Note: the PDK is modified. The flow below ran on ASAP7 with modified .lib files, in which the cells' delays, pin capacitances and power were randomly rescaled. The results are therefore not those of the original ASAP7. The other PDK files (.lef, .gds, wire RC) are unchanged.

### src/rtl/uart_tx_fifo.sv
// uart_tx_fifo: transmit byte queue between the APB slave and the UART transmitter.
//
// The APB slave pushes bytes into a DEPTH-entry FIFO. A small FSM pops one byte
// at a time into the tx_data holding register and hands it to the transmitter
// with the tx_en / tx_busy / tx_done handshake.
//
// Ports
//   PCLK, PRESETn     clock, asynchronous active-low reset
//   wr_en, wr_data    push request and byte from the APB slave
//   flush             synchronous clear of FIFO storage (in-flight byte unaffected)
//   full, empty       storage status, decoded from the next count and registered
//   count             bytes held in storage, excluding the in-flight byte
//   overflow          one-cycle pulse after a dropped push
//   active            a byte is in flight (START or SEND)
//   tx_busy, tx_done  transmitter status: busy level, end-of-frame pulse
//   tx_en, tx_data    start request and byte presented to the transmitter
module uart_tx_fifo #(
  parameter int unsigned WIDTH8 = 8,
  parameter int unsigned DEPTH  = 16,
  parameter int unsigned AW     = 4
) (
  input  logic              PCLK,
  input  logic              PRESETn,
  input  logic              wr_en,
  input  logic [WIDTH8-1:0] wr_data,
  input  logic              flush,
  output logic              full,
  output logic              empty,
  output logic [AW:0]       count,
  output logic              overflow,
  output logic              active,
  input  logic              tx_busy,
  input  logic              tx_done,
  output logic              tx_en,
  output logic [WIDTH8-1:0] tx_data
);

  localparam logic [AW:0] DEPTH_CNT = (AW+1)'(DEPTH);

  typedef enum logic [1:0] {
    S_IDLE  = 2'd0,
    S_START = 2'd1,
    S_SEND  = 2'd2
  } state_e;

  state_e state_q, state_d;

  logic [WIDTH8-1:0] mem_q [DEPTH];

  logic [AW-1:0]     wr_ptr_q, wr_ptr_d;
  logic [AW-1:0]     rd_ptr_q, rd_ptr_d;
  logic [AW:0]       count_q, count_d;
  logic [WIDTH8-1:0] tx_data_q, tx_data_d;
  logic              full_q, empty_q;
  logic              overflow_q, overflow_d;
  logic              tx_en_q, active_q;

  logic              pop;
  logic              push_ok;

  // FSM next state; a pop happens only when leaving IDLE with data available
  always_comb begin
    state_d = state_q;
    pop     = 1'b0;
    unique case (state_q)
      S_IDLE: begin
        if (!empty_q && !flush) begin
          pop     = 1'b1;
          state_d = S_START;
        end
      end
      S_START: begin
        if (tx_busy) begin
          state_d = S_SEND;
        end
      end
      S_SEND: begin
        if (tx_done) begin
          state_d = S_IDLE;
        end
      end
      default: state_d = S_IDLE;
    endcase
  end

  // FIFO bookkeeping; a pop frees a slot, so a push while full is accepted with it
  always_comb begin
    push_ok    = wr_en && !flush && (!full_q || pop);
    overflow_d = wr_en && !flush && full_q && !pop;

    wr_ptr_d   = wr_ptr_q;
    rd_ptr_d   = rd_ptr_q;
    count_d    = count_q;
    tx_data_d  = tx_data_q;

    if (push_ok) begin
      wr_ptr_d = wr_ptr_q + AW'(1);
    end
    if (pop) begin
      rd_ptr_d  = rd_ptr_q + AW'(1);
      tx_data_d = mem_q[rd_ptr_q];
    end

    unique case ({push_ok, pop})
      2'b10:   count_d = count_q + (AW+1)'(1);
      2'b01:   count_d = count_q - (AW+1)'(1);
      default: count_d = count_q;
    endcase

    if (flush) begin
      wr_ptr_d = '0;
      rd_ptr_d = '0;
      count_d  = '0;
    end
  end

  // Storage array, intentionally not reset
  always_ff @(posedge PCLK) begin
    if (push_ok) begin
      mem_q[wr_ptr_q] <= wr_data;
    end
  end

  // State, pointers and registered outputs
  always_ff @(posedge PCLK or negedge PRESETn) begin
    if (!PRESETn) begin
      state_q    <= S_IDLE;
      wr_ptr_q   <= '0;
      rd_ptr_q   <= '0;
      count_q    <= '0;
      tx_data_q  <= '0;
      full_q     <= 1'b0;
      empty_q    <= 1'b1;
      overflow_q <= 1'b0;
      tx_en_q    <= 1'b0;
      active_q   <= 1'b0;
    end else begin
      state_q    <= state_d;
      wr_ptr_q   <= wr_ptr_d;
      rd_ptr_q   <= rd_ptr_d;
      count_q    <= count_d;
      tx_data_q  <= tx_data_d;
      full_q     <= (count_d == DEPTH_CNT);
      empty_q    <= (count_d == '0);
      overflow_q <= overflow_d;
      tx_en_q    <= (state_d == S_START);
      active_q   <= (state_d != S_IDLE);
    end
  end

  assign full     = full_q;
  assign empty    = empty_q;
  assign count    = count_q;
  assign overflow = overflow_q;
  assign active   = active_q;
  assign tx_en    = tx_en_q;
  assign tx_data  = tx_data_q;

endmodule

### config.mk
export PLATFORM = asap7
export DESIGN_NAME = uart_tx_fifo
export DESIGN_NICKNAME = d
export VERILOG_FILES = /design/src/rtl/uart_tx_fifo.sv
export SDC_FILE = /design/constraint.sdc
export NUM_CORES = 1
export LEC_CHECK = 0
export BC_NLDM_LIB_FILES = /design/modified/asap7sc7p5t_AO_RVT_FF_nldm_211120.lib /design/modified/asap7sc7p5t_INVBUF_RVT_FF_nldm_220122.lib /design/modified/asap7sc7p5t_OA_RVT_FF_nldm_211120.lib /design/modified/asap7sc7p5t_SIMPLE_RVT_FF_nldm_211120.lib /design/modified/asap7sc7p5t_SEQ_RVT_FF_nldm_220123.lib
export BUFFER_PORTS_ARGS = -buffer_cell BUFx2_ASAP7_75t_R
export CORE_ASPECT_RATIO = 1.4
export CORE_UTILIZATION = 50
export CORNER = BC
export CTS_CLUSTER_DIAMETER = 5
export DETAILED_ROUTE_END_ITERATION = 10
export PLACE_DENSITY = 0.71
export SETUP_SLACK_MARGIN = 40.0
export SYNTH_ARGS = -nofsm -noshare
export SYNTH_HDL_FRONTEND = slang
export SYNTH_SLANG_ARGS = --single-unit
### constraint.sdc
# times in ps, capacitances in fF
create_clock -name PCLK -period 230 [get_ports PCLK]
set_clock_uncertainty 15 [all_clocks]
set_input_delay 34.5 -clock PCLK [delete_from_list [all_inputs] [get_ports PCLK]]
set_output_delay 34.5 -clock PCLK [all_outputs]
set_load 3 [all_outputs]
### asap7_excerpts/config.mk
# From asap7/config.mk (excerpt)
# A value set with ?= is a default, which the design's own settings replace.
export DONT_USE_CELLS          = *x1p*_ASAP7* *xp*_ASAP7*
export DONT_USE_CELLS          += SDF* ICG*
export IO_PLACER_H             ?= M4
export IO_PLACER_V             ?= M5
export PLACE_DENSITY ?= 0.60
export MIN_ROUTING_LAYER       ?= M2
export MIN_CLK_ROUTING_LAYER   ?= M4
export MAX_ROUTING_LAYER       ?= M7
### asap7_excerpts/tech.lef
# From asap7/lef/asap7_tech_1x_201209.lef (excerpt)
LAYER M2
  TYPE ROUTING ;
  DIRECTION HORIZONTAL ;
  WIDTH 0.018 ;
  PITCH 0.045 0.036 ;
END M2
LAYER M3
  TYPE ROUTING ;
  DIRECTION VERTICAL ;
  PITCH 0.036 ;
  WIDTH 0.018 ;
END M3
LAYER M4
  TYPE ROUTING ;
  DIRECTION HORIZONTAL ;
  PITCH 0.048 ;
  WIDTH 0.024 ;
END M4
LAYER M5
  TYPE ROUTING ;
  DIRECTION VERTICAL ;
  PITCH 0.048 ;
  WIDTH 0.024 ;
END M5
LAYER M6
  TYPE ROUTING ;
  DIRECTION HORIZONTAL ;
  PITCH 0.064 ;
  WIDTH 0.032 ;
END M6
LAYER M7
  TYPE ROUTING ;
  DIRECTION VERTICAL ;
  PITCH 0.064 ;
  WIDTH 0.032 ;
  TYPE ROUTING ;
  DIRECTION VERTICAL ;
END M7
# From asap7/lef/asap7sc7p5t_28_R_1x_220121a.lef (excerpt)
SITE asap7sc7p5t
  CLASS CORE ;
  SIZE 0.054 BY 0.270 ;
END asap7sc7p5t
### asap7_excerpts/setRC.tcl
# From asap7/setRC.tcl (excerpt)
# kohm/um and fF/um, for estimates until the routed wires are extracted.
set_layer_rc -layer M2 -resistance 4.62311E-02 -capacitance 1.84542E-01
set_layer_rc -layer M3 -resistance 3.63251E-02 -capacitance 1.53955E-01
set_layer_rc -layer M4 -resistance 2.03083E-02 -capacitance 1.89434E-01
set_layer_rc -layer M5 -resistance 1.93005E-02 -capacitance 1.71593E-01
set_layer_rc -layer M6 -resistance 1.18619E-02 -capacitance 1.76146E-01
set_layer_rc -layer M7 -resistance 1.25311E-02 -capacitance 1.47030E-01
set_wire_rc -signal -resistance 3.23151E-02 -capacitance 1.73323E-01
set_wire_rc -clock -resistance 5.13971E-02 -capacitance 1.44549E-01
### asap7_excerpts/modified/cells.lib
/* Modified .lib (not the original ASAP7 values) */
/* An excerpt, not the whole library; the values are the modified ones that the flow read. It holds,
   for a selection of cell families, the type with the most total area after synthesis of the first
   run. Some cells of the worst setup path after layout of the first run are included. Delay tables
   are given for some arcs of that path, cut to the rows and columns near its slews and loads. Of an
   arc's conditions, only those that set its delay on the path are kept. Further tables are
   examples, with their first few index points only. All files have the units and conditions of the
   first. Other cells, attributes and tables are omitted. */
/* /design/modified/asap7sc7p5t_AO_RVT_FF_nldm_211120.lib (modified) */
library (asap7sc7p5t_AO_RVT_FF_nldm_211120) {
  delay_model : table_lookup;
  capacitive_load_unit (1,ff);
  leakage_power_unit : "1pW";
  time_unit : "1ps";
  voltage_unit : "1V";
  input_threshold_pct_fall : 50;
  input_threshold_pct_rise : 50;
  nom_voltage : 0.77;
  output_threshold_pct_fall : 50;
  output_threshold_pct_rise : 50;
  slew_lower_threshold_pct_fall : 10;
  slew_lower_threshold_pct_rise : 10;
  slew_upper_threshold_pct_fall : 90;
  slew_upper_threshold_pct_rise : 90;
  lu_table_template (delay_template_7x7_x1) {
    variable_1 : input_net_transition;
    variable_2 : total_output_net_capacitance;
  }
  power_lut_template (power_template_7x7_x1) {
    variable_1 : input_transition_time;
    variable_2 : total_output_net_capacitance;
  }
  cell (AO21x1_ASAP7_75t_R) {
    area : 0.08748;
    leakage_power () {
      value : 82.0151;
    }
    pin (Y) {
      direction : output;
      function : "(A1 * A2) + (B)";
      max_capacitance : 46.08;
      internal_power () {
        related_pin : "B";
        when : "(!A1 * !A2)";
        rise_power (power_template_7x7_x1) {
          index_1 ("5, 10, 20");
          index_2 ("0.72, 1.44");
          values ( \
            "0.123317, 0.129119", \
            "0.117396, 0.12217", \
            "0.113929, 0.118256" \
          );
        }
      }
    }
    pin (A1) {
      direction : input;
      capacitance : 0.725409;
    }
    pin (A2) {
      direction : input;
      capacitance : 0.741982;
    }
    pin (B) {
      direction : input;
      capacitance : 0.742322;
    }
  }
  cell (AOI22x1_ASAP7_75t_R) {
    area : 0.1458;
    pin (Y) {
      direction : output;
      function : "(!A1 * !B1) + (!A1 * !B2) + (!A2 * !B1) + (!A2 * !B2)";
      max_capacitance : 46.08;
      timing () {
        related_pin : "B1";
        timing_sense : negative_unate;
        timing_type : combinational;
        when : "(!A1 * A2 * B2)";
        cell_rise (delay_template_7x7_x1) {
          index_1 ("10, 20");
          index_2 ("0.72, 1.44, 2.88, 5.76");
          values ( \
            "8.46184, 9.95352, 12.9252, 18.7874", \
            "10.1466, 11.7956, 14.8533, 20.7352" \
          );
        }
      }
    }
    pin (A1) {
      direction : input;
      capacitance : 1.40272;
    }
    pin (A2) {
      direction : input;
      capacitance : 1.5619;
    }
    pin (B1) {
      direction : input;
      capacitance : 1.29073;
    }
    pin (B2) {
      direction : input;
      capacitance : 1.46082;
    }
  }
}
/* /design/modified/asap7sc7p5t_INVBUF_RVT_FF_nldm_220122.lib (modified) */
library (asap7sc7p5t_INVBUF_RVT_FF_nldm_211120) {
  lu_table_template (delay_template_7x7_x1) {
    variable_1 : input_net_transition;
    variable_2 : total_output_net_capacitance;
  }
  cell (BUFx2_ASAP7_75t_R) {
    area : 0.0729;
    leakage_power () {
      value : 93.0671;
    }
    pin (Y) {
      direction : output;
      function : "A";
      max_capacitance : 92.16;
      timing () {
        related_pin : "A";
        timing_sense : positive_unate;
        timing_type : combinational;
        cell_rise (delay_template_7x7_x1) {
          index_1 ("5, 10");
          index_2 ("1.44, 2.88");
          values ( \
            "8.46978, 9.99623", \
            "9.4875, 11.0101" \
          );
        }
      }
    }
    pin (A) {
      direction : input;
      capacitance : 0.634746;
    }
  }
  cell (INVx1_ASAP7_75t_R) {
    area : 0.04374;
    leakage_power () {
      value : 23.1575;
    }
    pin (Y) {
      direction : output;
      function : "!A";
      max_capacitance : 46.08;
      timing () {
        related_pin : "A";
        timing_sense : negative_unate;
        timing_type : combinational;
        cell_rise (delay_template_7x7_x1) {
          index_1 ("5, 10, 20");
          index_2 ("0.72, 1.44, 2.88");
          values ( \
            "5.19954, 7.1766, 11.048", \
            "6.6792, 8.86013, 12.7141", \
            "8.7732, 11.6701, 16.235" \
          );
        }
      }
    }
    pin (A) {
      direction : input;
      capacitance : 0.622182;
    }
  }
}
/* /design/modified/asap7sc7p5t_OA_RVT_FF_nldm_211120.lib (modified) */
library (asap7sc7p5t_OA_RVT_FF_nldm_211120) {
  lu_table_template (delay_template_7x7_x1) {
    variable_1 : input_net_transition;
    variable_2 : total_output_net_capacitance;
  }
  cell (OA211x2_ASAP7_75t_R) {
    area : 0.11664;
    leakage_power () {
      value : 59.3298;
    }
    pin (Y) {
      direction : output;
      function : "(A1 * B * C) + (A2 * B * C)";
      max_capacitance : 92.16;
    }
    pin (A1) {
      direction : input;
      capacitance : 0.573636;
    }
    pin (A2) {
      direction : input;
      capacitance : 0.604644;
    }
    pin (B) {
      direction : input;
      capacitance : 0.463238;
    }
    pin (C) {
      direction : input;
      capacitance : 0.474097;
    }
  }
  cell (OA31x2_ASAP7_75t_R) {
    area : 0.2187;
    pin (Y) {
      direction : output;
      function : "(A1 * B1) + (A2 * B1) + (A3 * B1)";
      max_capacitance : 92.16;
      timing () {
        related_pin : "B1";
        timing_sense : positive_unate;
        timing_type : combinational;
        when : "(A1 * !A2 * !A3)";
        cell_fall (delay_template_7x7_x1) {
          index_1 ("10, 20, 40");
          index_2 ("1.44, 2.88, 5.76");
          values ( \
            "23.0873, 26.429, 31.6528", \
            "26.8363, 30.1651, 35.3881", \
            "33.85, 37.2754, 42.5971" \
          );
        }
      }
    }
    pin (A1) {
      direction : input;
      capacitance : 1.03547;
    }
    pin (A2) {
      direction : input;
      capacitance : 1.04004;
    }
    pin (A3) {
      direction : input;
      capacitance : 1.22821;
    }
    pin (B1) {
      direction : input;
      capacitance : 0.589534;
    }
  }
}
/* /design/modified/asap7sc7p5t_SIMPLE_RVT_FF_nldm_211120.lib (modified) */
library (asap7sc7p5t_SIMPLE_RVT_FF_nldm_250407) {
  lu_table_template (delay_template_7x7) {
    variable_1 : input_net_transition;
    variable_2 : total_output_net_capacitance;
  }
  power_lut_template (power_template_7x7) {
    variable_1 : input_transition_time;
    variable_2 : total_output_net_capacitance;
  }
  cell (AND3x1_ASAP7_75t_R) {
    area : 0.08748;
    cell_leakage_power : 40.6238;
    leakage_power () {
      value : 40.6238;
    }
    pin (Y) {
      direction : output;
      function : "(A * B * C)";
      max_capacitance : 46.08;
    }
    pin (A) {
      direction : input;
      capacitance : 0.58799;
    }
    pin (B) {
      direction : input;
      capacitance : 0.551202;
    }
    pin (C) {
      direction : input;
      capacitance : 0.580875;
    }
  }
  cell (AND3x4_ASAP7_75t_R) {
    area : 0.20412;
    pin (Y) {
      direction : output;
      function : "(A * B * C)";
      max_capacitance : 184.32;
      timing () {
        related_pin : "A";
        timing_sense : positive_unate;
        timing_type : combinational;
        cell_fall (delay_template_7x7) {
          index_1 ("5, 10");
          index_2 ("2.88, 5.76, 11.52");
          values ( \
            "14.1176, 16.169, 19.5637", \
            "15.496, 17.5318, 20.9409" \
          );
        }
      }
    }
    pin (A) {
      direction : input;
      capacitance : 0.976734;
    }
    pin (B) {
      direction : input;
      capacitance : 0.936639;
    }
    pin (C) {
      direction : input;
      capacitance : 0.968571;
    }
  }
  cell (FAx1_ASAP7_75t_R) {
    area : 0.20412;
    cell_leakage_power : 119.253;
    leakage_power () {
      value : 119.253;
    }
    pin (CON) {
      direction : output;
      function : "(!A * !B) + (!A * !CI) + (!B * !CI)";
      max_capacitance : 46.08;
      timing () {
        related_pin : "CI";
        timing_sense : negative_unate;
        timing_type : combinational;
        when : "(!A * B)";
        cell_rise (delay_template_7x7) {
          index_1 ("5, 10, 20");
          index_2 ("2.88, 5.76");
          values ( \
            "22.9339, 36.6743", \
            "24.3185, 38.1026", \
            "27.1448, 40.9793" \
          );
        }
      }
    }
    pin (SN) {
      direction : output;
      function : "(A * B * !CI) + (A * !B * CI) + (!A * B * CI) + (!A * !B * !CI)";
      max_capacitance : 46.08;
    }
    pin (A) {
      direction : input;
      capacitance : 2.04328;
    }
    pin (B) {
      direction : input;
      capacitance : 2.24198;
    }
    pin (CI) {
      direction : input;
      capacitance : 1.65129;
    }
  }
  cell (NAND2x1_ASAP7_75t_R) {
    area : 0.08748;
    cell_leakage_power : 56.2276;
    leakage_power () {
      value : 56.2276;
    }
    pin (Y) {
      direction : output;
      function : "(!A) + (!B)";
      max_capacitance : 46.08;
      timing () {
        related_pin : "A";
        timing_sense : negative_unate;
        timing_type : combinational;
        cell_rise (delay_template_7x7) {
          index_1 ("5, 10, 20");
          index_2 ("0.72, 1.44, 2.88");
          values ( \
            "4.96316, 6.24461, 8.73555", \
            "6.01215, 7.30125, 9.80915", \
            "7.86835, 9.40218, 12.009" \
          );
        }
      }
    }
    pin (A) {
      direction : input;
      capacitance : 1.04661;
    }
    pin (B) {
      direction : input;
      capacitance : 1.04813;
    }
  }
  cell (NOR2x1_ASAP7_75t_R) {
    area : 0.08748;
    cell_leakage_power : 27.5237;
    leakage_power () {
      value : 27.5237;
    }
    pin (Y) {
      direction : output;
      function : "(!A * !B)";
      max_capacitance : 46.08;
      internal_power () {
        related_pin : "B";
        rise_power (power_template_7x7) {
          index_1 ("5, 10, 20");
          index_2 ("0.72, 1.44, 2.88");
          values ( \
            "0.518672, 0.530658, 0.540299", \
            "0.505345, 0.515285, 0.528385", \
            "0.50299, 0.508033, 0.516388" \
          );
        }
      }
    }
    pin (A) {
      direction : input;
      capacitance : 0.980496;
    }
    pin (B) {
      direction : input;
      capacitance : 0.993771;
    }
  }
  cell (NOR3x1_ASAP7_75t_R) {
    area : 0.16038;
    pin (Y) {
      direction : output;
      function : "(!A * !B * !C)";
      max_capacitance : 46.08;
      timing () {
        related_pin : "A";
        timing_sense : negative_unate;
        timing_type : combinational;
        cell_fall (delay_template_7x7) {
          index_1 ("20, 40, 80, 160");
          index_2 ("0.72, 1.44");
          values ( \
            "8.77169, 10.9957", \
            "11.0558, 13.922", \
            "14.214, 17.9125", \
            "18.7443, 23.5736" \
          );
        }
      }
    }
    pin (A) {
      direction : input;
      capacitance : 1.29171;
    }
    pin (B) {
      direction : input;
      capacitance : 1.25684;
    }
    pin (C) {
      direction : input;
      capacitance : 1.22148;
    }
  }
  cell (OR2x2_ASAP7_75t_R) {
    area : 0.08748;
    pin (Y) {
      direction : output;
      function : "(A) + (B)";
      max_capacitance : 92.16;
      timing () {
        related_pin : "A";
        timing_sense : positive_unate;
        timing_type : combinational;
        cell_rise (delay_template_7x7) {
          index_1 ("10, 20");
          index_2 ("1.44, 2.88, 5.76");
          values ( \
            "18.0626, 20.7407, 25.4829", \
            "21.4159, 24.0939, 28.8235" \
          );
        }
      }
    }
    pin (A) {
      direction : input;
      capacitance : 0.48226;
    }
    pin (B) {
      direction : input;
      capacitance : 0.480515;
    }
  }
  cell (OR3x1_ASAP7_75t_R) {
    area : 0.08748;
    cell_leakage_power : 35.6753;
    leakage_power () {
      value : 35.6753;
    }
    pin (Y) {
      direction : output;
      function : "(A) + (B) + (C)";
      max_capacitance : 46.08;
    }
    pin (A) {
      direction : input;
      capacitance : 0.549104;
    }
    pin (B) {
      direction : input;
      capacitance : 0.515077;
    }
    pin (C) {
      direction : input;
      capacitance : 0.542865;
    }
  }
  cell (TIEHIx1_ASAP7_75t_R) {
    area : 0.04374;
    cell_leakage_power : 0.648635;
    leakage_power () {
      value : 0.648635;
    }
    pin (H) {
      direction : output;
      function : "1";
    }
  }
  cell (XNOR2x2_ASAP7_75t_R) {
    area : 0.16038;
    cell_leakage_power : 111.143;
    leakage_power () {
      value : 111.143;
    }
    pin (Y) {
      direction : output;
      function : "(A * B) + (!A * !B)";
      max_capacitance : 92.16;
      timing () {
        related_pin : "A";
        timing_sense : non_unate;
        timing_type : combinational;
        cell_rise (delay_template_7x7) {
          index_1 ("5, 10");
          index_2 ("1.44, 2.88, 5.76");
          values ( \
            "18.8691, 20.9325, 24.6369", \
            "19.9205, 21.9888, 25.6895" \
          );
        }
      }
    }
    pin (A) {
      direction : input;
      capacitance : 1.03895;
    }
    pin (B) {
      direction : input;
      capacitance : 0.973766;
    }
  }
}
/* /design/modified/asap7sc7p5t_SEQ_RVT_FF_nldm_220123.lib (modified) */
library (asap7sc7p5t_SEQ_RVT_FF_nldm_220123) {
  lu_table_template (delay_template_7x7) {
    variable_1 : input_net_transition;
    variable_2 : total_output_net_capacitance;
  }
  power_lut_template (passive_power_template_7x1) {
    variable_1 : input_transition_time;
  }
  cell (DFFASRHQNx1_ASAP7_75t_R) {
    area : 0.37908;
    pin (QN) {
      direction : output;
      function : "IQN";
      max_capacitance : 46.08;
      timing () {
        related_pin : "CLK";
        timing_sense : non_unate;
        timing_type : rising_edge;
        cell_fall (delay_template_7x7) {
          index_1 ("5, 10");
          index_2 ("1.44, 2.88, 5.76");
          values ( \
            "43.2715, 50.0296, 60.3372", \
            "44.9164, 51.6751, 61.9796" \
          );
        }
      }
    }
    pin (CLK) {
      direction : input;
      capacitance : 0.603782;
    }
    pin (D) {
      direction : input;
      capacitance : 0.748115;
    }
    pin (RESETN) {
      direction : input;
      capacitance : 0.963491;
    }
    pin (SETN) {
      direction : input;
      capacitance : 1.39735;
    }
    ff (IQN,IQNN) {
      clear : "!SETN";
      clocked_on : "CLK";
      next_state : "!D";
      preset : "!RESETN";
    }
  }
  cell (DFFHQNx1_ASAP7_75t_R) {
    area : 0.2916;
    leakage_power () {
      value : 146.177;
    }
    pin (QN) {
      direction : output;
      function : "IQN";
      max_capacitance : 46.08;
    }
    pin (CLK) {
      direction : input;
      capacitance : 0.626412;
      internal_power () {
        when : "(!D * !QN)";
        fall_power (passive_power_template_7x1) {
          index_1 ("5, 10");
          values ( \
            "0.802932, 0.796451" \
          );
        }
      }
    }
    pin (D) {
      direction : input;
      capacitance : 0.74562;
    }
    ff (IQN,IQNN) {
      clocked_on : "CLK";
      next_state : "!D";
    }
  }
}
Results with the modified .lib:
# After elaboration in Yosys (flattened, before gate mapping)
# Memory sizes are Yosys's and may differ from the RTL's. A register that Yosys moved wholly into a read port is not among the register bits.
# Index checks and enable logic that the tools add are counted.
[totals] n_memories=1 register_bits=20 ram_bits=128 word_cells=50 output_inout_bits=18
[op_classes] n_reduce_logical=16 n_addsub=4 eq_ne=6 n_mux=14
[memory_table] memory="mem_q" words=16 word_bits=8 rd=1 rd_clocked_by_memory_dff=1 wr=1 line_no="48" text="logic [WIDTH8-1:0] mem_q [DEPTH];"
[ops] cell="4-bit two-way mux" count=4
[ops] cell="5-bit case mux with 2 select lines" count=1
[ops] cell="4-bit by 1-bit adder with 4-bit output, second input constant" count=2
[ops] cell="2-bit by 1-bit == test with 1-bit output, second input constant" count=3
[ops] cell="2-bit two-way mux" count=3
[ops] cell="2-bit case mux with 3 select lines" count=1
[ops] cell="2-bit nonzero test" count=3
[ops] cell="5-bit by 1-bit adder with 5-bit output, second input constant" count=1
[ops] cell="5-bit == test, second input constant" count=1
[ops] cell="1-bit logical AND" count=5
[ops] cell="1-bit logical NOT" count=5
[ops] cell="5-bit logical NOT" count=1
[ops] cell="5-bit two-way mux" count=1
[ops] cell="5-bit by 1-bit subtractor with 5-bit output, second input constant" count=1
[ops] cell="2-bit == test, second input constant" count=2
[ops] cell="1-bit two-way mux" count=4
[ops] cell="2-bit logical NOT" count=1
[ops] cell="1-bit logical OR" count=1

# Longest topological paths before layout
# Gate-level depths: netlist of the first run.
[depth] depth_word=10 depth_mapped=10 depth_no_buf=8

# Least setup slack after synthesis of the first run
# No wires, ideal clock.
[synth_path] path_type="flip-flop to flip-flop" start="reg empty_q (netlist: empty)" end="reg empty_q (netlist: empty)" arrival_time_ps=211.9 path_stages_with_launch=10 path_slack_ps=-12.9 required_ps=199.0 path_cell_list="DFFASRHQNx1 > AND3x1 > AND3x1 > BUFx2 > FAx1 > NOR3x1 > OA31x2 > AOI22x1 > OR2x2 > AND5x1"
[synth_between] elab_chain_len=10 word_cells_on_any_way=11
[synth_lines] element="start: declaration" line_no="54" text="logic full_q, empty_q;"
[synth_lines] element="start signal: assignment" line_no="144" text="empty_q <= (count_d == '0);"
[synth_lines] element="1-bit logical NOT *" line_no="67" text="if (!empty_q && !flush) begin"
[synth_lines] element="1-bit logical AND *" line_no="67"
[synth_lines] element="1-bit two-way mux *" line_no="67"
[synth_lines] element="1-bit two-way mux *" line_no="65" text="unique case (state_q)"
[synth_lines] element="1-bit logical OR" line_no="88" text="push_ok = wr_en && !flush && (!full_q || pop);"
[synth_lines] element="1-bit logical AND" line_no="88"
[synth_lines] element="2-bit by 1-bit == test with 1-bit output / 2-bit == test (equally long branches)" line_no="104" text="unique case ({push_ok, pop})"
[synth_lines] element="5-bit case mux with 2 select lines *" line_no="104"
[synth_lines] element="5-bit two-way mux *" line_no="110" text="if (flush) begin"
[synth_lines] element="5-bit logical NOT *" line_no="144"
# Every way passes the cells marked *; elsewhere a longest branch is shown, timed or not.
# A chain may end at the register's enable or synchronous reset.

# Worst setup path after layout of the first run
[layout_path] start="reg state_q[0]" end="reg empty_q (netlist: empty)"
[layout_between] elab_chain_len=8 word_cells_on_any_way=9
[layout_lines] element="start: declaration" line_no="46" text="state_e state_q, state_d;"
[layout_lines] element="start signal: assignment" line_no="138" text="state_q <= state_d;"
[layout_lines] element="2-bit logical NOT *" line_no="65"
[layout_lines] element="1-bit two-way mux *" line_no="65"
[layout_lines] element="1-bit logical OR" line_no="88"
[layout_lines] element="1-bit logical AND" line_no="88"
[layout_lines] element="2-bit by 1-bit == test with 1-bit output / 2-bit == test (equally long branches)" line_no="104"
[layout_lines] element="5-bit case mux with 2 select lines *" line_no="104"
[layout_lines] element="5-bit two-way mux *" line_no="110"
[layout_lines] element="5-bit logical NOT *" line_no="144"
# Marks and branches as above.

# Cells and area after synthesis of the first run, for the excerpt's cell types
[synth_cell_usage] cell_type="DFFHQNx1" count=128 area_um2=37.325
[synth_cell_usage] cell_type="AO21x1" count=143 area_um2=12.510
[synth_cell_usage] cell_type="NOR2x1" count=138 area_um2=12.072
[synth_cell_usage] cell_type="DFFASRHQNx1" count=27 area_um2=10.235
[synth_cell_usage] cell_type="OA211x2" count=65 area_um2=7.582
[synth_cell_usage] cell_type="NAND2x1" count=62 area_um2=5.424
[synth_cell_usage] cell_type="BUFx2" count=62 area_um2=4.520
[synth_cell_usage] cell_type="INVx1" count=93 area_um2=4.068
[synth_cell_usage] cell_type="OR3x1" count=38 area_um2=3.324
[synth_cell_usage] cell_type="AND3x1" count=18 area_um2=1.575
[synth_cell_usage] cell_type="NOR3x1" count=4 area_um2=0.642
[synth_cell_usage] cell_type="XNOR2x2" count=3 area_um2=0.481
[synth_cell_usage] cell_type="OA31x2" count=1 area_um2=0.219
[synth_cell_usage] cell_type="FAx1" count=1 area_um2=0.204
[synth_cell_usage] cell_type="OR2x2" count=2 area_um2=0.175
[synth_cell_usage] cell_type="AOI22x1" count=1 area_um2=0.146
[synth_cell_usage] cell_type="TIEHIx1" count=1 area_um2=0.044
[synth_cell_usage] cell_type="other types (16)" count=70 area_um2=8.165
[synth_cell_usage] cell_type="total" count=857 area_um2=108.708

# Slew, load and delay along the final worst setup path of the first run
# Extracted parasitics: loads include the wires, and delays are computed at the effective capacitance, not at the whole load.
[layout_path_start] path_type="flip-flop to flip-flop" launch_clock_arrival_ps=41.9
[layout_path_arcs] cell_type="DFFASRHQNx1" pins="CLK->QN" edge_in_out="rise->fall" wire_delay_in_ps=0.0 input_transition_ps=8.5 fanout=2 output_load_fF=1.72 arc_delay_ps=45.7 out_arrival_ps=87.6
[layout_path_arcs] cell_type="AND3x2" pins="C->Y" edge_in_out="fall->fall" wire_delay_in_ps=0.1 input_transition_ps=22.3 fanout=2 output_load_fF=2.40 arc_delay_ps=16.5 out_arrival_ps=104.2
[layout_path_arcs] cell_type="AND3x4" pins="A->Y" edge_in_out="fall->fall" wire_delay_in_ps=0.3 input_transition_ps=8.0 fanout=2 output_load_fF=2.50 arc_delay_ps=14.6 out_arrival_ps=119.1
[layout_path_arcs] cell_type="FAx1" pins="CI->CON" edge_in_out="fall->rise" wire_delay_in_ps=0.2 input_transition_ps=6.9 fanout=4 output_load_fF=3.50 arc_delay_ps=26.3 out_arrival_ps=145.7
[layout_path_arcs] cell_type="NOR3x1" pins="A->Y" edge_in_out="rise->fall" wire_delay_in_ps=0.4 input_transition_ps=51.1 fanout=1 output_load_fF=0.85 arc_delay_ps=12.5 out_arrival_ps=158.5
[layout_path_arcs] cell_type="OA31x2" pins="B1->Y" edge_in_out="fall->fall" wire_delay_in_ps=0.1 input_transition_ps=13.5 fanout=2 output_load_fF=2.12 arc_delay_ps=25.9 out_arrival_ps=184.5
[layout_path_arcs] cell_type="AOI22x1" pins="B1->Y" edge_in_out="fall->rise" wire_delay_in_ps=0.1 input_transition_ps=13.0 fanout=2 output_load_fF=1.77 arc_delay_ps=11.2 out_arrival_ps=195.8
[layout_path_arcs] cell_type="OR2x2" pins="A->Y" edge_in_out="rise->rise" wire_delay_in_ps=0.2 input_transition_ps=18.2 fanout=1 output_load_fF=0.85 arc_delay_ps=19.7 out_arrival_ps=215.7
[layout_path_arcs] cell_type="AND5x1" pins="A->Y" edge_in_out="rise->rise" wire_delay_in_ps=0.1 input_transition_ps=7.4 fanout=1 output_load_fF=1.01 arc_delay_ps=21.7 out_arrival_ps=237.5
[layout_path_end] arrival_time_ps=237.6 required_ps=242.3 path_slack_ps=4.7

Results with the modified .lib:
==> results.sh, run 1 <==
export IMPL_holdPathStages=4
export IMPL_worst_ep_required_time_ps=242
export IMPL_synth_comb_area_leader="simple AND/OR/NAND/NOR gates"
export IMPL_status="completed"
export IMPL_fmax_mhz=4440
export IMPL_yosys_area_share_xor_xnor_pct=0.443
export IMPL_yosysUniqueCellTypes=33
export IMPL_syn_to_final_growth_pct=14.2
export IMPL_period_share_pct=97.9
export IMPL_setup_worst_path_start_class="flop"
export IMPL_power_density_nw_per_um2=31000
export IMPL_pre_cts_slack_ps=4.95
export IMPL_final_cells=1078
export IMPL_arrival_ps=238
export IMPL_synth_compound_gate_area_share_pct=21.0
export IMPL_finalHoldViolCount=0
export IMPL_timing_max_cap_violations=0
export IMPL_drtIter0Drc=283
export IMPL_worstMarginPinSlew_ps=73.8
export IMPL_grt_start_max_net_pins=28
export IMPL_avgSynthCellArea_um2=0.127
export IMPL_clock_latency_ps=43
export IMPL_internal_power_mw=2.57
export IMPL_fin_hold_ws_ps=1.82
export IMPL_cp_top_family="simple AND/OR/NAND/NOR gates"
export IMPL_cp_endpoint="empty$_DFF_PN1_"
export IMPL_cts_max_level=4
export IMPL_n_fill_cell=1100
export IMPL_vias=7486
export IMPL_core_um2=215
export IMPL_reg2regPathDepth=8
export IMPL_synth_fa_ha_area_share_pct=0.188
export IMPL_leakage_nw=65.6
export IMPL_wl_per_cell_um=2.02
export IMPL_power_mw=3.85
export IMPL_yosys_most_used_dff="DFFHQNx1"
export IMPL_slew_headroom_pct=76.9
export IMPL_path_clk_slew_ps=9
export IMPL_tns_ps=0
export IMPL_final_cell_mix="143 x AO21x1, 138 x NOR2x1, 128 x DFFHQNx1"
export IMPL_initial_core_util_pct=50.7
export IMPL_grt_ovfl_total=0
export IMPL_diodes=0
export IMPL_finalWirelength_mm=2.18
export IMPL_fin_ws_ps=4.74
export IMPL_netlist_area_um2=109
export IMPL_cts_buffer_depth=2
export IMPL_power_share_switching_pct=33.4
export IMPL_path_cells="AND3x2, AND3x4, FAx1, NOR3x1, OA31x2, AOI22x1, OR2x2, AND5x1"
export IMPL_synthArstFlopShare_pct=17.4
export IMPL_worstReg2RegStart="state_q[0]$_DFF_PN0_"
export IMPL_clkPwrFrac_pct=23.5
export IMPL_p_comb_share_pct=37.4
export IMPL_post_dp_hpwl_mm=1.45
export IMPL_yosysWarnings=1
export IMPL_period_needed_ps=225
export IMPL_final_common_cell="AO21x1"
export IMPL_rows=64
export IMPL_cp_num_cells=8
export IMPL_ys_seq_elements=155
export IMPL_dieArea_um2=281
export IMPL_die_width_um=14.5
export IMPL_gr_usage_all_layers_pct=9.54
export IMPL_placed_cells=1014
export IMPL_p_switching_mw=1.29
export IMPL_grt_pass1_wl_mm=3.39
export IMPL_r2r_setup_slack_ps=5
export IMPL_drive_gt1_share_pct=25.7
export IMPL_syn_inst=857
export IMPL_dr_pass1_iters=4
export IMPL_vias_per_cell=6.94
export IMPL_rsz0062_at_grt="true"
export IMPL_drtAntennaViolNets=0
export IMPL_io_buffers=31
export IMPL_clockRootBuffer="BUFx4"
export IMPL_slew_viol_final=0
export IMPL_cts_sinks=155
export IMPL_die_height_um=19.4
export IMPL_place_area_um2=114
export IMPL_crit_start="state_q[0]$_DFF_PN0_"
export IMPL_stdcell_area_um2=124
export IMPL_vdd_drop_max_v=0.00931
export IMPL_worstSetupPathType="flop to flop"
export IMPL_ioPinCount=32
export IMPL_nNetsFinal=952
export IMPL_drc=0
export IMPL_timing_rr_end="empty$_DFF_PN1_"
export IMPL_crit_path_max_incr_delay_ps=46
export IMPL_grt_pass1_vias=6735
export IMPL_hold_path_class="primary input to flop"
export IMPL_finalSetupViolations=0
export IMPL_place_congestion=0.596
export IMPL_cts_made_buffers=17
export IMPL_fin_util_pct=57.9
export IMPL_crit_fanout=4
export IMPL_synth_simple_area_share_pct=25.9
export IMPL_critPathBufInv=0
export IMPL_p_seq_share_pct=39.1
export IMPL_crit_path_top_delay_cell="DFFASRHQNx1"
export IMPL_crit_path_end_kind="flop"
export IMPL_seq_area_frac_synth_pct=43.8
export IMPL_cts_tree="built"
[worst min path at each step]
stage,from,endpoint
global placement,PRESETn,active$_DFF_PN0_
finish,tx_done,state_q[1]$_DFF_PN0_
detailed placement,PRESETn,active$_DFF_PN0_
CTS,tx_done,state_q[1]$_DFF_PN0_
global route,tx_done,state_q[1]$_DFF_PN0_
floorplan,PRESETn,empty$_DFF_PN1_
[flip-flops by register name (all words and copies together), names as in the netlist, 2 cells and up]
signal and flops:
mem_q 128, tx_data 8, count 5, rd_ptr_q 4, wr_ptr_q 4, state_q 2
[tightest hold or removal path: cells and delay by family]
| family | cells | cell delay [ps] |
|---|---|---|
| buf+inv | 2 | 15 |
| compound gates | 1 | 11 |
| simple gates | 1 | 10 |
[cells by family (layout without fill, tap and decap cells)]
logic type / count (synthesis) / in the layout
AND/OR/NAND/NOR: 305 / 305
AO/OA/AOI/OAI: 230 / 230
buffers and inverters: 162 / 229
flip-flops: 155 / 155
XOR/XNOR: 3 / 3
adder cells (fa/ha/maj): 1 / 1
other: 1 / 27
[layer usage]
layer / routed length (µm) / track usage (%) / vias to the layer above
M1: - / - / 2974
M2: 815 / 21.5 / 4083
M3: 1120 / 20.1 / 393
M4: 195 / 2.04 / 36
M5: 46 / 2.72 / 0
M6: 0 / 0 / 0
M7: 0 / 0 / -
[final cells by class]
class                      count  area [µm²]  area share, %
tap                          128        3.73           3.01
inverter                      94        4.20           3.38
timing repair buffer         103        9.80           7.89
tie                           27        1.18          0.951
multi-input combinational    539        52.6           42.4
clock inverter                14        1.56           1.26
clock buffer                  18        3.51           2.83
sequential                   155        47.6           38.3
[cell usage after synthesis (4+ instances only)]
master	count	area, µm²
AND5x1	4	0.467
OA211x2	65	7.58
DFFASRHQNx1	27	10.2
BUFx2	62	4.52
OA21x2	7	0.714
BUFx3	4	0.350
OR3x1	38	3.32
NOR3x1	4	0.642
AND4x1	14	1.43
NOR2x1	138	12.1
INVx1	93	4.07
NAND2x1	62	5.42
DFFHQNx1	128	37.3
AND2x2	15	1.31
OAI21x1	9	1.05
AO21x1	143	12.5
AND3x1	18	1.57
[power groups by stage]
| stage | clock, mW | combinational [mW] | sequential [mW] |
|---|---|---|---|
| CTS | 0.911 | 1.42 | 1.51 |
| floorplan | 0 | 1.10 | 1.54 |
| detailed placement | 0 | 1.29 | 1.55 |
| global placement | 0 | 1.29 | 1.55 |
| global route | 0.940 | 1.50 | 1.51 |
| finish | 0.904 | 1.44 | 1.51 |
[what timing repair did]
action                                  in CTS  in global routing
endpoints found under the setup margin      87                102
hold buffers                                15                  0
setup buffers                               15                  0
gates resized for setup                     21                 14
gates cloned                                 1                  1
endpoints found under the hold margin       85                  0
pin swaps                                   18                 18
(Power assumes the default switching activity.)
==> run 2: changes to the inputs <==
- ABC_AREA: not set -> 1
- GPL_TIMING_DRIVEN: not set -> 0
Results with the modified .lib:
==> results.sh, run 2 <==
export IMPL_status="completed"
export IMPL_wl_per_cell_um=2.34
export IMPL_holdCritStartpoint="wr_data[3]"
export IMPL_period_share_pct=87.3
export IMPL_vias_per_cell=6.83
export IMPL_timing_max_cap_violations=0
export IMPL_netlist_area_um2=113
export IMPL_yosys_most_used_dff="DFFHQNx1"
export IMPL_tns_ps=0
export IMPL_cts_max_level=4
export IMPL_cts_tree="built"
export IMPL_drtAntennaViolNets=0
export IMPL_synth_top_area_share_pct=33.1
export IMPL_largest_reg_flops=128
export IMPL_final_cell_mix="181 x AO21x1, 128 x DFFHQNx1, 87 x BUFx2"
export IMPL_grt_ovfl_total=0
export IMPL_worstMarginPinSlew_ps=84.1
export IMPL_grt_pass1_vias=7082
export IMPL_synth_most_common_cell="AO21x1"
export IMPL_worst_ep_required_time_ps=241
export IMPL_yosysTopAreaCell="DFFHQNx1"
export IMPL_die_width_um=14.7
export IMPL_finalHoldViolCount=0
export IMPL_drc=0
export IMPL_drive_gt1_share_pct=40.2
export IMPL_crit_path_max_incr_delay_ps=50
export IMPL_finalSetupViolations=0
export IMPL_ys_seq_elements=155
export IMPL_die_height_um=19.8
export IMPL_vias=7959
export IMPL_cp_top_family="simple AND/OR/NAND/NOR gates"
export IMPL_yosysUniqueCellTypes=30
export IMPL_power_density_nw_per_um2=27000
export IMPL_leakage_nw=88.5
export IMPL_ioPinCount=32
export IMPL_rsz0062_at_grt="true"
export IMPL_crit_start="state_q[1]$_DFF_PN0_"
export IMPL_path_clk_slew_ps=9
export IMPL_worstSetupPathType="flop to flop"
export IMPL_initial_core_util_pct=50.8
export IMPL_dr_pass1_iters=3
export IMPL_finalWirelength_mm=2.72
export IMPL_wl_m4_um=240
export IMPL_slew_headroom_pct=73.7
export IMPL_cts_buffer_depth=2
export IMPL_wl_m2_um=907
export IMPL_crit_path_top_delay_cell="DFFASRHQNx1"
export IMPL_critPathBufInv=3
export IMPL_hold_path_class="primary input to flop"
export IMPL_rows=65
export IMPL_synthArstFlopShare_pct=17.4
export IMPL_dr_wl_m3_mm=1.52
export IMPL_place_congestion=0.575
export IMPL_cts_sinks=155
export IMPL_avgSynthCellArea_um2=0.134
export IMPL_place_area_um2=121
export IMPL_gr_usage_all_layers_pct=11.5
export IMPL_yosysWarnings=1
export IMPL_grt_pass1_wl_mm=3.97
export IMPL_post_dp_hpwl_mm=1.81
export IMPL_drtIter0Drc=177
export IMPL_io_buffers=28
export IMPL_final_cells=1165
export IMPL_fin_hold_ws_ps=2.47
export IMPL_fmax_mhz=4980
export IMPL_path_cells="INVx3, NOR2x2, NAND3x2, INVx2, FAx1, BUFx3, NAND2x1, OR2x6, NAND3x1, NAND2x1, NOR2x2"
export IMPL_diodes=0
export IMPL_worstReg2RegStart="state_q[1]$_DFF_PN0_"
export IMPL_clock_latency_ps=44
export IMPL_syn_to_final_growth_pct=25.5
export IMPL_seq_area_frac_synth_pct=42.2
export IMPL_placed_cells=1024
export IMPL_period_needed_ps=201
export IMPL_yosys_top_cells_count="181 x AO21x1, 128 x DFFHQNx1, 120 x NOR2x1, 64 x NAND2x1, 63 x NAND3x1"
export IMPL_clockRootBuffer="BUFx4"
export IMPL_regMostFlops="mem_q"
export IMPL_arrival_ps=211
export IMPL_grt_start_max_net_pins=28
export IMPL_final_common_cell="AO21x1"
export IMPL_synthTopCellsByArea="DFFHQNx1 33%, AO21x1 14%, NOR2x1 9.3%, DFFASRHQNx1 9.1%, NAND3x1 9.0%"
export IMPL_stdcell_area_um2=141
export IMPL_crit_fanout=4
export IMPL_slew_viol_final=0
export IMPL_cts_made_buffers=17
export IMPL_core_um2=222
export IMPL_crit_path_end_kind="flop"
export IMPL_nNetsFinal=1037
export IMPL_setup_worst_path_start_class="flop"
export IMPL_vdd_drop_max_v=0.00800
export IMPL_dieArea_um2=290
export IMPL_syn_inst=840
run 2: cell count changes in the layout (fill, tap and decap cells not counted), moves of 22 or more:
cell and change:
OA21x2 +33, BUFx2 +40, INVx1 -41, BUFx3 +26, OR3x1 -38, NOR2x2 +72, NOR2x1 -78, OA211x2 -65
NAND3x1 +60, BUFx6f +22, AO21x1 +38
run 2: routing by layer:
metal / global-route usage, % / share of wire, %
M7: 0 / 0
M6: 0 / 0
M5: 2.33 / 2.1
M4: 2.26 / 8.8
M3: 26.5 / 56
M2: 24.2 / 33
run 2: cell families (layout without fill, tap and decap cells):
logic type,after synthesis,count (layout),share of synthesized area [%]
adders and majority gates,1,1,0.181
xor gates and xnor gates,1,1,0.142
other,1,27,0.0388
and+or+nand+nor,320,320,30.4
buffers and inverters,117,286,6.92
DFF,155,155,42.2
AOI/OAI and AO/OA,245,245,20.1
run 2: repair_timing:
action                                  in CTS  in global routing
hold buffers                                28                  1
endpoints found under the setup margin     147                117
setup buffers                               46                 20
endpoints found under the hold margin       70                  1
gates cloned                                 6                  8
resized for setup                           67                 66
pin swaps                                    7                 18
run 2: stage by stage:
| step | setup WS, ps | power, mW | util, % |
|---|---|---|---|
| global route | 21.4 | 3.90 | 63.8 |
| floorplan | 19.0 | 2.55 | - |
| global placement | 5.61 | 2.74 | 54.4 |
| finish | 29.3 | 3.81 | 63.8 |
| detailed placement | 3.24 | 2.75 | 54.4 |
| CTS | 29.4 | 3.77 | 61.3 |
run 2: power by group:
| group | internal (mW) | leakage, nW | switching (mW) |
|---|---|---|---|
| clock network | 0.472 | 4.45 | 0.473 |
| logic | 0.622 | 64.7 | 0.791 |
| registers | 1.34 | 19.4 | 0.110 |
run 2: path summary, 6_finish.rpt:
check / end / slack, ps / cells after the start
worst max-delay path: count[4]$_DFF_PN0_ / 29 / 11
worst min-delay path: mem_q[7][3]$_DFFE_PP_ / 2 / 3
worst max register to register: count[4]$_DFF_PN0_ / 29 / 11
worst min register to register: mem_q[12][1]$_DFFE_PP_ / 24 / 1
max in group asynchronous: empty$_DFF_PN1_ / 147 / 5
min in group asynchronous: tx_data[7]$_DFFE_PN0P_ / 10 / 5
run 2: final cells by class:
cell class	count	area [µm²]
tie	27	1.18
fill	1148	80.4
sequential	155	47.6
tap	130	3.79
inverter	65	3.27
clock buffer	19	3.81
multi-input combinational	567	62.4
buffer	52	5.60
clock inverter	13	1.30
timing repair buffer	137	12.6
run 2: worst reg2reg max path, stage by stage, from the launching register on:
cell         delay, ps
DFFASRHQNx1         50
INVx3               11
NOR2x2              12
NAND3x2              9
INVx2                8
FAx1                14
BUFx3               13
NAND2x1              5
OR2x6               22
NAND3x1              9
NAND2x1              7
NOR2x2               9
